### src/rtl/imem_arbiter.sv
// -----------------------------------------------------------------------------
// imem_arbiter
//
// Shares one single-port, word-organised instruction memory between the CPU
// fetch port (read-only) and the program loader/debug port (read/write).
// The loader normally has priority. A starvation counter makes sure fetch
// still wins after STARVE_MAX consecutive lost arbitrations. The loader can
// also take the memory exclusively with loadLock, which blocks fetch entirely.
//
// Ports
//   clk, rst_n              rising-edge clock, asynchronous active-low reset
//   fetchReq/fetchAddr      fetch read request, held until fetchGnt
//   fetchGnt                fetch accepted this cycle (combinational)
//   fetchValid/Instr/Err    fetch response, one cycle after the grant
//   loadReq/We/Addr/Data    loader request, held until loadGnt
//   loadLock                request exclusive loader ownership
//   loadGnt                 loader accepted this cycle (combinational)
//   loadValid/Rdata/Err     loader response, one cycle after the grant
//   locked                  arbiter is in the LOCK state
//   memEn/We/Addr/Wdata     memory strobe, write enable, word index, write data
//   memRdata                memory read data, valid the cycle after a read strobe
// -----------------------------------------------------------------------------
module imem_arbiter #(
    parameter int DEPTH      = 32,
    parameter int STARVE_MAX = 4
) (
    input  logic                     clk,
    input  logic                     rst_n,
    input  logic                     fetchReq,
    input  logic [31:0]              fetchAddr,
    output logic                     fetchGnt,
    output logic                     fetchValid,
    output logic [31:0]              fetchInstr,
    output logic                     fetchErr,
    input  logic                     loadReq,
    input  logic                     loadWe,
    input  logic [31:0]              loadAddr,
    input  logic [31:0]              loadData,
    input  logic                     loadLock,
    output logic                     loadGnt,
    output logic                     loadValid,
    output logic [31:0]              loadRdata,
    output logic                     loadErr,
    output logic                     locked,
    output logic                     memEn,
    output logic                     memWe,
    output logic [$clog2(DEPTH)-1:0] memAddr,
    output logic [31:0]              memWdata,
    input  logic [31:0]              memRdata
);

    localparam int AW = $clog2(DEPTH);
    localparam int SW = $clog2(STARVE_MAX + 1);
    localparam logic [SW-1:0] STARVE_LIMIT = SW'(STARVE_MAX);

    typedef enum logic {
        RUN  = 1'b0,
        LOCK = 1'b1
    } state_t;

    state_t        state_reg, state_next;
    logic [SW-1:0] starve_reg, starve_next;

    // Address legality for both requesters: index 0 = fetch, 1 = loader.
    logic [31:0] req_addr [2];
    logic [1:0]  addr_ok;

    assign req_addr[0] = fetchAddr;
    assign req_addr[1] = loadAddr;

    generate
        for (genvar gi = 0; gi < 2; gi++) begin : g_addr_chk
            assign addr_ok[gi] = (req_addr[gi][1:0] == 2'b00) &&
                                 (req_addr[gi][31:2] < 30'(DEPTH));
        end
    endgenerate

    // -------------------------------------------------------------------------
    // Arbitration, state/starvation update and memory strobes
    // -------------------------------------------------------------------------
    always_comb begin
        state_next  = state_reg;
        starve_next = starve_reg;
        fetchGnt    = 1'b0;
        loadGnt     = 1'b0;
        memEn       = 1'b0;
        memWe       = 1'b0;
        memAddr     = '0;
        memWdata    = '0;

        case (state_reg)
            RUN: begin
                // Loader wins unless fetch has already lost STARVE_MAX times.
                // loadLock is not looked at here, so a fetch win in the cycle
                // the lock rises is still honoured.
                if (fetchReq && (!loadReq || (starve_reg == STARVE_LIMIT))) begin
                    fetchGnt = 1'b1;
                end else if (loadReq) begin
                    loadGnt = 1'b1;
                end

                if (!fetchReq || fetchGnt) begin
                    starve_next = '0;
                end else if (starve_reg != STARVE_LIMIT) begin
                    starve_next = starve_reg + 1'b1;
                end

                if (loadLock) begin
                    state_next = LOCK;
                end
            end
            LOCK: begin
                loadGnt     = loadReq;
                starve_next = '0;
                if (!loadLock) begin
                    state_next = RUN;
                end
            end
            default: begin
                state_next  = RUN;
                starve_next = '0;
            end
        endcase

        // Illegal addresses are granted but never reach the memory.
        if (fetchGnt && addr_ok[0]) begin
            memEn   = 1'b1;
            memAddr = fetchAddr[AW+1:2];
        end else if (loadGnt && addr_ok[1]) begin
            memEn    = 1'b1;
            memWe    = loadWe;
            memAddr  = loadAddr[AW+1:2];
            memWdata = loadWe ? loadData : 32'h0;
        end
    end

    always_ff @(posedge clk or negedge rst_n) begin
        if (!rst_n) begin
            state_reg  <= RUN;
            starve_reg <= '0;
        end else begin
            state_reg  <= state_next;
            starve_reg <= starve_next;
        end
    end

    assign locked = (state_reg == LOCK);

    // -------------------------------------------------------------------------
    // Responses
    // Valid/Err are captured at the grant edge. The read data itself only
    // exists on memRdata in the response cycle, so it is steered through while
    // Valid is high and captured into a hold register for the idle cycles.
    // The *_mem_reg flag says whether the response carries memory data
    // (legal read) or must read as zero (error or write acknowledge).
    // -------------------------------------------------------------------------
    logic        fetch_valid_reg, fetch_err_reg, fetch_mem_reg;
    logic        load_valid_reg,  load_err_reg,  load_mem_reg;
    logic [31:0] fetch_hold_reg,  load_hold_reg;
    logic [31:0] fetch_data, load_data;

    assign fetch_data = fetch_mem_reg ? memRdata : 32'h0;
    assign load_data  = load_mem_reg  ? memRdata : 32'h0;

    always_ff @(posedge clk or negedge rst_n) begin
        if (!rst_n) begin
            fetch_valid_reg <= 1'b0;
            fetch_err_reg   <= 1'b0;
            fetch_mem_reg   <= 1'b0;
            fetch_hold_reg  <= '0;
            load_valid_reg  <= 1'b0;
            load_err_reg    <= 1'b0;
            load_mem_reg    <= 1'b0;
            load_hold_reg   <= '0;
        end else begin
            fetch_valid_reg <= fetchGnt;
            load_valid_reg  <= loadGnt;
            if (fetchGnt) begin
                fetch_err_reg <= !addr_ok[0];
                fetch_mem_reg <= addr_ok[0];
            end
            if (loadGnt) begin
                load_err_reg <= !addr_ok[1];
                load_mem_reg <= addr_ok[1] && !loadWe;
            end
            if (fetch_valid_reg) begin
                fetch_hold_reg <= fetch_data;
            end
            if (load_valid_reg) begin
                load_hold_reg <= load_data;
            end
        end
    end

    assign fetchValid = fetch_valid_reg;
    assign fetchErr   = fetch_err_reg;
    assign fetchInstr = fetch_valid_reg ? fetch_data : fetch_hold_reg;
    assign loadValid  = load_valid_reg;
    assign loadErr    = load_err_reg;
    assign loadRdata  = load_valid_reg ? load_data : load_hold_reg;

endmodule

### config.mk
export PLATFORM = asap7
export DESIGN_NAME = imem_arbiter
export DESIGN_NICKNAME = d
export VERILOG_FILES = /design/src/rtl/imem_arbiter.sv
export SDC_FILE = /design/constraint.sdc
export NUM_CORES = 1
export LEC_CHECK = 0
export BUFFER_PORTS_ARGS = -buffer_cell BUFx2_ASAP7_75t_R
export CAP_MARGIN = 0
export CORE_ASPECT_RATIO = 1.25
export CORE_MARGIN = 1.5
export CORE_UTILIZATION = 30
export CORNER = BC
export CTS_BUF_LIST = BUFx4_ASAP7_75t_R BUFx8_ASAP7_75t_R
export DETAILED_ROUTE_END_ITERATION = 10
export GPL_TIMING_DRIVEN = 0
export PLACE_DENSITY = 0.67
export SKIP_CTS_REPAIR_TIMING = 1
export SYNTH_ARGS = -nofsm -noshare
export SYNTH_HDL_FRONTEND = slang
export SYNTH_SLANG_ARGS = --single-unit
### constraint.sdc
# times in ps, capacitances in fF
create_clock -name clk -period 179 [get_ports clk]
set_input_delay 0 -clock clk [delete_from_list [all_inputs] [get_ports clk]]
set_output_delay 0 -clock clk [all_outputs]
set_load 1 [all_outputs]
==> parameters.txt, run 1 <==
Parameter                              Value

GRT
  Via count of the first global-routing pass    5027
  Largest net degree at the start of global routing    75
  Overall routing resource usage    7.912%
  Grt total ovfl    0
  First-pass GRT wire length    2689 um

CTS
  Clock Sinks    74
  Number of buffers created by CTS    9
  Clock transition at the register clock pins on the worst setup and hold paths after CTS    19 ps
  TritonCTS clock tree    done
  Root Buffer Master    BUFx4_ASAP7_75t_R
  CTS max path bufs    2
  H-tree depth reported by CTS    3
  Clock latency of the later-clocked register in the worst-skew pair    46 ps

Timing
  Shortest clock period the worst path allows after layout    224.5 ps
  Setup repair after global routing missed its margin    true
  Final clock period utilization by the worst path    125.4%
  Final hold violations    4
  Maximum operating frequency    4454 MHz
  Worst slew pin tran    282.3 ps
  Number of failing setup endpoints in the final timing report    101
  Count of final max-slew check failures    0
  Slew headroom    11.79%
  Hold slack    -4.758 ps
  Clock Skews    2.455 ps
  Final setup margin    -45.53 ps

Synthesis
  Post-synth design cell area    53.17 um^2
  Mean area per synthesized cell    0.1494 um^2
  Total of flip-flops plus latches after synthesis    74
  Flip-flop cell with the highest count after synthesis    DFFASRHQNx1_ASAP7_75t_R
  Post-synthesis sequential area ratio    52.76%
  Share of flip-flops with an asynchronous set or reset    100.0%
  Number of unique standard cell types used by synthesis    27
  Yosys Warn Count    1
  Gate Count Post-Synth    356

Worst setup path
  Startpoint class of the critical path    flop
  Number of cells on the worst reg-to-reg path    6
  Worst EP arrival    225 ps
  Crit. End Element    output pin
  Crit. Startpoint    starve_reg[2]
  Required time of the worst setup path    179 ps
  Critical path destination    memEn
  Minimum setup slack among reg-to-reg paths    8 ps
  Worst reg2reg path startpoint    loadValid
  End of the worst register-to-register path    load_hold_reg[31]
  Worst Path Max Fanout    6
  Type of the worst setup path    flop to output pin

Job
  Number of violations of the max-capacitance limit    0

Cells and area
  Register cell area after layout    28.05 um^2
  Growth of design area from synthesis to finish    85.28%
  Count of nets after finishing    1018
  Commonest cells after routing, fill and taps aside    BUFx2_ASAP7_75t_R, BUFx3_ASAP7_75t_R, DFFASRHQNx1_ASAP7_75t_R, TIEHIx1_ASAP7_75t_R, INVx1_ASAP7_75t_R
  Post-layout instance area    98.52 um^2
  Count of filler cells inserted in the layout    834
  Ant diodes    0
  Layout Utilization    56.88%
  Most common cell after layout, fill and taps aside    BUFx2_ASAP7_75t_R
  Area occupied by multi-input gates    20.44 um^2
  Share of cells above drive strength 1    64.57%

Placement
  Total cell area at the placement stage    77.08 um^2
  Port Buf Inserts    241
  Gp weighted congestion    0.6488
  HPWL after detailed placement    1458 um

Min path
  Class of the tightest hold or removal check    primary input to async pin

Floorplanning
  Horizontal extent of the die    14.91 um
  Die Footprint    266.6 um^2
  Core box area    173.2 um^2
  Number of top-level pins    244
  Row count    54
  Vertical die dimension    17.88 um
  Starting density of the core    30.70%

Detailed routing
  DRC errors left    0
  M4 wirelength from detailed routing    341 um
  1st-iter DRT viols    95
  Vias per std cell    5.993
  Detailed-route wire length per cell    2.142 um
  Total via count after detailed routing    5975
  Detailed-routing iteration count for the pre-antenna-repair pass    3
  M3 routed WL    1035 um
  M2 Routed Length    667 um
  Total wire length    2136 um
  Post-route ant nets    0

Power
  Highest ir drop seen on vdd    0.003519 V
  PwrDens    9823 nW/um^2
  Leakage power of the design    60.31 nW
  Pwr Total    0.0009677 W

Outcome
  Failing checks    negative hold slack, negative setup slack
  Result of the run    finished with violations
==> synthesized netlist by cell type, types with 2 or more instances <==
cell / number / area (um^2)
BUFx2_ASAP7_75t_R: 20 / 1.458
OAI21x1_ASAP7_75t_R: 3 / 0.3499
OA211x2_ASAP7_75t_R: 7 / 0.8165
OR3x1_ASAP7_75t_R: 4 / 0.3499
DFFASRHQNx1_ASAP7_75t_R: 74 / 28.05
BUFx6f_ASAP7_75t_R: 4 / 0.5832
NOR2x1_ASAP7_75t_R: 2 / 0.1750
AO21x1_ASAP7_75t_R: 33 / 2.887
INVx1_ASAP7_75t_R: 74 / 3.237
BUFx3_ASAP7_75t_R: 2 / 0.1750
AND3x1_ASAP7_75t_R: 34 / 2.974
XOR2x2_ASAP7_75t_R: 2 / 0.3208
NAND2x1_ASAP7_75t_R: 2 / 0.1750
OR4x1_ASAP7_75t_R: 8 / 0.8165
OA21x2_ASAP7_75t_R: 3 / 0.3062
AND4x2_ASAP7_75t_R: 32 / 3.732
OR5x1_ASAP7_75t_R: 6 / 0.6998
AO22x1_ASAP7_75t_R: 33 / 4.330
AO32x1_ASAP7_75t_R: 5 / 0.5832
==> final cells by class <==
| type | count | share of cell area (%) |
|---|---|---|
| plain buffers | 27 | 3.300 |
| tie cells | 74 | 3.285 |
| repair buffers | 441 | 36.04 |
| well taps | 108 | 3.197 |
| repair inverters | 1 | 0.07400 |
| inverters | 74 | 3.374 |
| flip-flops and latches | 74 | 28.47 |
| multi-input cells | 182 | 20.75 |
| clock inverters | 5 | 0.3700 |
| clock buffers | 11 | 1.140 |
==> metrics by stage <==
stage	std cells	setup WS, ps	TNS, ps	hold WS [ps]
finish	997	-45.53	-2536	-4.758
global route	997	-55.00	-3404	0.3741
CTS	794	-77.10	-4546	-51.96
detailed placement	778	-23.12	-647.9	1.168
global placement	778	-20.10	-560.7	1.100
floorplan	429	7.417	0	-16.90
==> metal layers <==
layer / global-route usage [%] / share of wire, %
M7: 0 / 0
M4: 6.700 / 16
M2: 14.40 / 31
M3: 15.01 / 48
M6: 0 / 0
M5: 3.083 / 4.3
==> worst min-delay path by stage <==
stage / start / to / slack (ps) / cells after the start
4_1_cts: loadLock / locked / -52 / 1
3_3_place_gp: loadLock / locked / 1 / 1
3_5_place_dp: loadLock / locked / 1 / 1
2_1_floorplan: rst_n / fetchErr / -17 / 0
5_1_grt: fetchAddr[0] / fetch_mem_reg / 0.4 / 4
6_report: rst_n / fetch_hold_reg[12] / -5 / 1
==> power breakdown <==
group          internal, W  total [W]  switching [W]
clock network     0.000160   0.000386       0.000226
logic             0.000129   0.000233       0.000104
registers         0.000346   0.000349     0.00000281
==> cell families after synthesis <==
logic type | synth area share, %
flip-flops | 52.76
other | 0.08226
AND/OR/NAND/NOR | 18.01
XOR/XNOR | 0.6032
AO/OA/AOI/OAI | 18.07
buffers and inverters | 10.47
==> critical path: stages (launching register included) <==
cell and delay (ps):
DFFASRHQNx1_ASAP7_75t_R 60, OR4x2_ASAP7_75t_R 42, NAND2x2_ASAP7_75t_R 18, INVx4_ASAP7_75t_R 10
BUFx3_ASAP7_75t_R 14, AO22x1_ASAP7_75t_R 18, BUFx3_ASAP7_75t_R 14
(Power assumes the default switching activity.)
==> run 2: changes to the inputs <==
- CTS_BUF_LIST: BUFx4_ASAP7_75t_R BUFx8_ASAP7_75t_R -> BUFx2_ASAP7_75t_R BUFx4_ASAP7_75t_R BUFx8_ASAP7_75t_R
==> parameters.txt, run 2 (same netlist as run 1, synthesis figures left out) <==
Parameter                              Value

Worst setup path
  Cell chain of the critical path    OR4x2 > NAND2x2 > INVx4 > BUFx3 > AND4x2 > BUFx2 (was OR4x2 > NAND2x2 > INVx4 > BUFx3 > AO22x1 > BUFx3)
  Required time of the worst setup path    179 ps (about the same)
  Crit. Startpoint    starve_reg[2] (unchanged)
  Largest delay share family, worst path    simple AND/OR/NAND/NOR gates (unchanged)
  Type of the worst setup path    flop to output pin (unchanged)
  Worst reg2reg path startpoint    loadValid (unchanged)
  Slowest CP cell    DFFASRHQNx1_ASAP7_75t_R (unchanged)
  Crit. End Element    output pin (unchanged)
  Buffers & Inverters on Critical Path    3 (unchanged)
  Maximum single-stage delay on the critical path    60 ps (about the same)
  Worst EP arrival    225 ps (about the same)
  Worst Path Max Fanout    6 (unchanged)
  Startpoint class of the critical path    flop (unchanged)

Cells and area
  Area occupied by multi-input gates    20.44 um^2 (unchanged)
  Growth of design area from synthesis to finish    85.17% (was 85.28%)
  Count of filler cells inserted in the layout    833 (was 834)
  Register cell area after layout    28.05 um^2 (unchanged)
  Commonest cells after routing, fill and taps aside    BUFx2_ASAP7_75t_R, BUFx3_ASAP7_75t_R, DFFASRHQNx1_ASAP7_75t_R, TIEHIx1_ASAP7_75t_R, INVx1_ASAP7_75t_R (unchanged)
  Share of cells above drive strength 1    64.57% (unchanged)
  Count of nets after finishing    1018 (unchanged)
  Ant diodes    0 (unchanged)
  Layout Utilization    56.84% (was 56.88%)
  Most common cell after layout, fill and taps aside    BUFx2_ASAP7_75t_R (unchanged)

Timing
  Worst slew pin tran    283.8 ps (was 282.3 ps)
  Maximum operating frequency    4450 MHz (was 4454 MHz)
  Count of final max-slew check failures    0 (unchanged)
  Final hold violations    3 (was 4)
  Hold slack    -3.897 ps (was -4.758 ps)
  Setup repair after global routing missed its margin    true (unchanged)
  Number of failing setup endpoints in the final timing report    101 (unchanged)
  Clock Skews    2.423 ps (was 2.455 ps)
  Slew headroom    11.32% (was 11.79%)
  Final setup margin    -45.74 ps (was -45.53 ps)
  Final clock period utilization by the worst path    125.6% (was 125.4%)
  Shortest clock period the worst path allows after layout    224.7 ps (was 224.5 ps)

Detailed routing
  Total wire length    2135 um (was 2136 um)
  Total via count after detailed routing    5964 (was 5975)
  M3 routed WL    1034 um (was 1035 um)
  M4 wirelength from detailed routing    344 um (was 341 um)
  1st-iter DRT viols    123 (was 95)
  DRC errors left    0 (unchanged)
  Post-route ant nets    0 (unchanged)
  M2 Routed Length    663 um (was 667 um)
  Vias per std cell    5.982 (was 5.993)
  Detailed-route wire length per cell    2.141 um (was 2.142 um)
  Detailed-routing iteration count for the pre-antenna-repair pass    4 (was 3)

GRT
  Largest net degree at the start of global routing    75 (unchanged)
  Via count of the first global-routing pass    5027 (unchanged)
  Overall routing resource usage    7.912% (unchanged)
  First-pass GRT wire length    2689 um (unchanged)
  Grt total ovfl    0 (unchanged)

Power
  Switching share of total power    34.77% (was 34.41%)
  Pwr Total    0.0009548 W (was 0.0009677 W)
  Share of total power in combinational logic    24.4% (was 24.1%)
  P_int    0.0006227 W (was 0.0006347 W)
  Sequential share of power    36.5% (was 36.0%)
  Leakage power of the design    60.24 nW (was 60.31 nW)
  Highest ir drop seen on vdd    0.003543 V (was 0.003519 V)
  Clock power share    39.1% (was 39.9%)
  PwrDens    9697 nW/um^2 (was 9823 nW/um^2)
  Switching pwr    0.0003320 W (was 0.0003330 W)

Floorplanning
  Starting density of the core    30.70% (unchanged)
  Core box area    173.2 um^2 (unchanged)
  Die Footprint    266.6 um^2 (unchanged)
  Horizontal extent of the die    14.91 um (unchanged)
  Row count    54 (unchanged)
  Vertical die dimension    17.88 um (unchanged)
  Number of top-level pins    244 (unchanged)

CTS
  CTS max path bufs    2 (unchanged)
  Clock Sinks    74 (unchanged)
  Number of buffers created by CTS    9 (unchanged)
  Clock latency of the later-clocked register in the worst-skew pair    46 ps (about the same)
  TritonCTS clock tree    done (unchanged)
  Root Buffer Master    BUFx4_ASAP7_75t_R (unchanged)
  H-tree depth reported by CTS    3 (unchanged)
  Clock transition at the register clock pins on the worst setup and hold paths after CTS    17 ps (was 19 ps)

Min path
  Class of the tightest hold or removal check    primary input to async pin (unchanged)

Placement
  Worst slack at placement    -23.12 ps (unchanged)
  Port Buf Inserts    241 (unchanged)
  Gp weighted congestion    0.6488 (unchanged)
  HPWL after detailed placement    1458 um (unchanged)

Outcome
  Failing checks    negative hold slack, negative setup slack (unchanged)
  Result of the run    finished with violations (unchanged)

Job
  Number of violations of the max-capacitance limit    0 (unchanged)
run 2: cell count changes in the layout (fill, tap and decap cells not counted):
cell / change
BUFx2_ASAP7_75t_R: +2
BUFx4_ASAP7_75t_R: -2
run 2: cell type report:
class                           count  share of cell area (%)
Inverter                           74                   3.376
Tie cell                           74                   3.287
Timing Repair inverter              1                 0.07404
Sequential cell                    74                   28.49
Clock inverter                      5                  0.3702
Clock buffer                       11                   1.081
Multi-Input combinational cell    182                   20.76
Timing Repair Buffer              441                   36.06
Tap cell                          108                   3.199
Buffer                             27                   3.302
run 2: final timing paths:
| kind | depth (start not counted) | slack, ps | endpoint |
|---|---|---|---|
| max | 6 | -46 | memWdata[12] |
| min | 1 | -4 | fetch_hold_reg[12] |
| max reg2reg | 6 | 8 | load_hold_reg[31] |
| min reg2reg | 1 | 37 | load_hold_reg[30] |
| max in group asynchronous | 1 | 114 | load_hold_reg[25] |
| min in group clk | 4 | 1 | fetch_mem_reg |
run 2: power by group through the flow:
stage / Sequential (W) / Clock [W] / Combinational, W
floorplan: 0.000359 / 0 / 0.0000515
global placement: 0.000360 / 0 / 0.000139
detailed placement: 0.000360 / 0 / 0.000141
CTS: 0.000349 / 0.000380 / 0.000141
global route: 0.000348 / 0.000400 / 0.000242
finish: 0.000349 / 0.000373 / 0.000233
run 2: metrics by stage:
| stage | hold WS [ps] | area, um^2 | setup TNS, ps | std cells |
|---|---|---|---|---|
| global route | 0.3607 | 98.46 | -3405 | 997 |
| detailed placement | 1.168 | 77.08 | -647.9 | 778 |
| finish | -3.897 | 98.46 | -2537 | 997 |
| global placement | 1.100 | 77.08 | -560.7 | 778 |
| CTS | -52.00 | 78.51 | -4549 | 794 |
| floorplan | -16.90 | 56.37 | 0 | 429 |
run 2: worst reg2reg max path, stage by stage, from the launching register on:
cell	delay (ps)
DFFASRHQNx1_ASAP7_75t_R	56
INVx2_ASAP7_75t_R	22
BUFx3_ASAP7_75t_R	18
BUFx6f_ASAP7_75t_R	14
AND3x1_ASAP7_75t_R	18
AO21x1_ASAP7_75t_R	15
BUFx3_ASAP7_75t_R	14
run 2: routing by layer:
| layer | global-route usage (%) | vias up | part of all wire, % |
|---|---|---|---|
| M7 | 0 | - | 0 |
| M6 | 0 | 0 | 0 |
| M5 | 3.083 | 2 | 4.3 |
| M4 | 6.700 | 110 | 16 |
| M3 | 15.01 | 496 | 48 |
| M2 | 14.40 | 3127 | 31 |
| M1 | - | 2229 | - |
==> run 3: changes to the inputs <==
--- a/config.mk
+++ b/config.mk
@@ -6,5 +6,5 @@
 export NUM_CORES = 1
 export LEC_CHECK = 0
-export BUFFER_PORTS_ARGS = -buffer_cell BUFx2_ASAP7_75t_R
+export BUFFER_PORTS_ARGS = -buffer_cell BUFx4_ASAP7_75t_R
 export CAP_MARGIN = 0
 export CORE_ASPECT_RATIO = 1.25
@@ -16,4 +16,5 @@
 export GPL_TIMING_DRIVEN = 0
 export PLACE_DENSITY = 0.67
+export SETUP_SLACK_MARGIN = 40.0
 export SKIP_CTS_REPAIR_TIMING = 1
 export SYNTH_ARGS = -nofsm -noshare
==> constraint.sdc (replaced) <==
# times in ps, capacitances in fF
create_clock -name clk -period 179 [get_ports clk]
set_input_delay 8.95 -clock clk [delete_from_list [all_inputs] [get_ports clk]]
set_output_delay 8.95 -clock clk [all_outputs]
set_load 1 [all_outputs]
==> parameters.txt, run 3 (same netlist as run 1, synthesis figures left out) <==
Parameter                              Value

Outcome
  Result of the run    finished with violations (unchanged)
  Failing checks    negative setup slack (was negative hold slack, negative setup slack)

Timing
  Count of final max-slew check failures    0 (unchanged)
  Slew headroom    60.23% (was 11.32%)
  Clock Skews    3.116 ps (was 2.423 ps)
  Final setup margin    -54.90 ps (was -45.74 ps)
  Maximum operating frequency    4275 MHz (was 4450 MHz)
  Final hold violations    0 (was 3)
  Final-layout setup total negative slack    -3133 ps (was -2537 ps)
  Setup repair after global routing missed its margin    true (unchanged)
  Final clock period utilization by the worst path    130.7% (was 125.6%)
  Worst slew pin tran    127.3 ps (was 283.8 ps)
  Number of failing setup endpoints in the final timing report    105 (was 101)
  Shortest clock period the worst path allows after layout    233.9 ps (was 224.7 ps)

Worst setup path
  Required time of the worst setup path    170 ps (was 179 ps)
  Worst EP arrival    225 ps (about the same)
  Worst Path Max Fanout    6 (unchanged)
  Startpoint class of the critical path    flop (unchanged)
  Type of the worst setup path    flop to output pin (unchanged)
  Crit. End Element    output pin (unchanged)

Cells and area
  Most common cell after layout, fill and taps aside    BUFx4_ASAP7_75t_R (was BUFx2_ASAP7_75t_R)
  Growth of design area from synthesis to finish    93.59% (was 85.17%)
  Post-layout instance count excluding filler cells    926 (was 997)
  Area occupied by multi-input gates    20.37 um^2 (was 20.44 um^2)
  Count of filler cells inserted in the layout    859 (was 833)
  Post-layout instance area    102.9 um^2 (was 98.46 um^2)
  Count of nets after finishing    947 (was 1018)
  Share of cells above drive strength 1    61.98% (was 64.57%)
  Register cell area after layout    28.05 um^2 (unchanged)
  Layout Utilization    59.43% (was 56.84%)
  Commonest cells after routing, fill and taps aside    BUFx4_ASAP7_75t_R, BUFx6f_ASAP7_75t_R, BUFx2_ASAP7_75t_R, DFFASRHQNx1_ASAP7_75t_R, TIEHIx1_ASAP7_75t_R (was BUFx2_ASAP7_75t_R, BUFx3_ASAP7_75t_R, DFFASRHQNx1_ASAP7_75t_R, TIEHIx1_ASAP7_75t_R, INVx1_ASAP7_75t_R)
  Ant diodes    0 (unchanged)

Power
  Highest ir drop seen on vdd    0.004239 V (was 0.003543 V)
  PwrDens    9837 nW/um^2 (was 9697 nW/um^2)
  Leakage power of the design    70.06 nW (was 60.24 nW)

Placement
  HPWL after detailed placement    1494 um (was 1458 um)
  Port Buf Inserts    241 (unchanged)
  Total cell area at the placement stage    84.45 um^2 (was 77.08 um^2)
  Instance count after placement with tap cells included    778 (unchanged)
  Gp weighted congestion    0.6099 (was 0.6488)

Detailed routing
  Detailed-routing iteration count for the pre-antenna-repair pass    4 (unchanged)
  Post-route ant nets    0 (unchanged)
  Total wire length    2045 um (was 2135 um)
  DRC errors left    0 (unchanged)
  1st-iter DRT viols    96 (was 123)
  Vias per std cell    6.039 (was 5.982)
  Total via count after detailed routing    5592 (was 5964)
  Detailed-route wire length per cell    2.208 um (was 2.141 um)

Floorplanning
  Row count    54 (unchanged)
  Die Footprint    266.6 um^2 (unchanged)
  Horizontal extent of the die    14.91 um (unchanged)
  Core box area    173.2 um^2 (unchanged)
  Starting density of the core    30.70% (unchanged)
  Vertical die dimension    17.88 um (unchanged)
  Number of top-level pins    244 (unchanged)

CTS
  Root Buffer Master    BUFx4_ASAP7_75t_R (unchanged)
  Clock latency of the later-clocked register in the worst-skew pair    47 ps (was 46 ps)
  CTS max path bufs    2 (unchanged)
  Number of buffers created by CTS    9 (unchanged)
  TritonCTS clock tree    done (unchanged)
  Clock Sinks    74 (unchanged)
  H-tree depth reported by CTS    3 (unchanged)
  Clock transition at the register clock pins on the worst setup and hold paths after CTS    18 ps (was 17 ps)

GRT
  Via count of the first global-routing pass    4960 (was 5027)
  Overall routing resource usage    8.074% (was 7.912%)
  Grt total ovfl    0 (unchanged)
  First-pass GRT wire length    2734 um (was 2689 um)
  Largest net degree at the start of global routing    75 (unchanged)

Job
  Number of violations of the max-capacitance limit    0 (unchanged)

Min path
  Class of the tightest hold or removal check    primary input to flop (was primary input to async pin)
==> run 3: cell types whose count changed in the layout (fill, tap and decap cells not counted), moves of 2 or more <==
cell,before,now
BUFx4f_ASAP7_75t_R,2,42
BUFx6f_ASAP7_75t_R,33,105
BUFx3_ASAP7_75t_R,147,47
BUFx2_ASAP7_75t_R,288,74
BUFx4_ASAP7_75t_R,9,142
BUFx8_ASAP7_75t_R,0,2
INVx1_ASAP7_75t_R,70,68
==> run 3: cell type report <==
type                            instances  share of cell area (%)
Buffer                                 27                   3.201
Clock buffer                           14                   1.445
Tie cell                               74                   3.144
Inverter                               74                   3.272
Sequential cell                        74                   27.25
Tap cell                              108                   3.059
Timing Repair inverter                  1                 0.07082
Multi-Input combinational cell        181                   19.79
Timing Repair Buffer                  371                   38.64
Clock inverter                          2                  0.1275
==> run 3: report_power, final <==
part,total (W),internal (W),switching [W],leakage [nW]
sequential,0.000348,0.000346,0.00000227,7.45
clock,0.000406,0.000196,0.000210,1.20
combinational,0.000258,0.000158,0.000100,61.4
total,0.00101,0.000700,0.000312,70.1
==> run 3: critical path, cell delays in order (launching register included) <==
cell                     delay (ps)
DFFASRHQNx1_ASAP7_75t_R          53
NAND2x2_ASAP7_75t_R              12
OR4x2_ASAP7_75t_R                37
NAND2x2_ASAP7_75t_R              17
INVx4_ASAP7_75t_R                11
BUFx6f_ASAP7_75t_R               16
AND4x2_ASAP7_75t_R               15
BUFx6f_ASAP7_75t_R               12
==> run 3: path summary, 6_finish.rpt <==
| check | startpoint | to | slack (ps) | cells past startpoint |
|---|---|---|---|---|
| worst min register to register | load_hold_reg[30] | load_hold_reg[30] | 38 | 1 |
| worst max-delay path | locked | memWdata[23] | -55 | 7 |
| min in group asynchronous | rst_n | fetch_hold_reg[4] | 13 | 4 |
| worst max register to register | locked | loadValid | 12 | 6 |
| worst min-delay path | memRdata[30] | fetch_hold_reg[30] | 4 | 5 |
| max in group asynchronous | rst_n | fetch_hold_reg[17] | 100 | 5 |
==> run 3: stage by stage <==
step           worst slack, ps  hold slack, ps  power (W)
4_1_cts                 -70.42          -37.76  0.0009471
6_report                -54.90           3.529   0.001013
3_3_place_gp            -13.95           15.26  0.0005417
3_5_place_dp            -15.07           15.27  0.0005437
5_1_grt                 -64.54          0.6906   0.001053
2_1_floorplan            14.57          -7.954  0.0004131
==> run 3: metal layers <==
| layer | routed length [um] | share of wire (%) | track usage, % | up-vias |
|---|---|---|---|---|
| M7 | 0 | 0 | 0 | - |
| M6 | 0 | 0 | 0 | 0 |
| M5 | 63 | 3.1 | 2.433 | 0 |
| M4 | 368 | 18 | 7.751 | 93 |
| M3 | 975 | 48 | 15.20 | 466 |
| M2 | 638 | 31 | 14.63 | 2947 |
| M1 | - | - | - | 2086 |
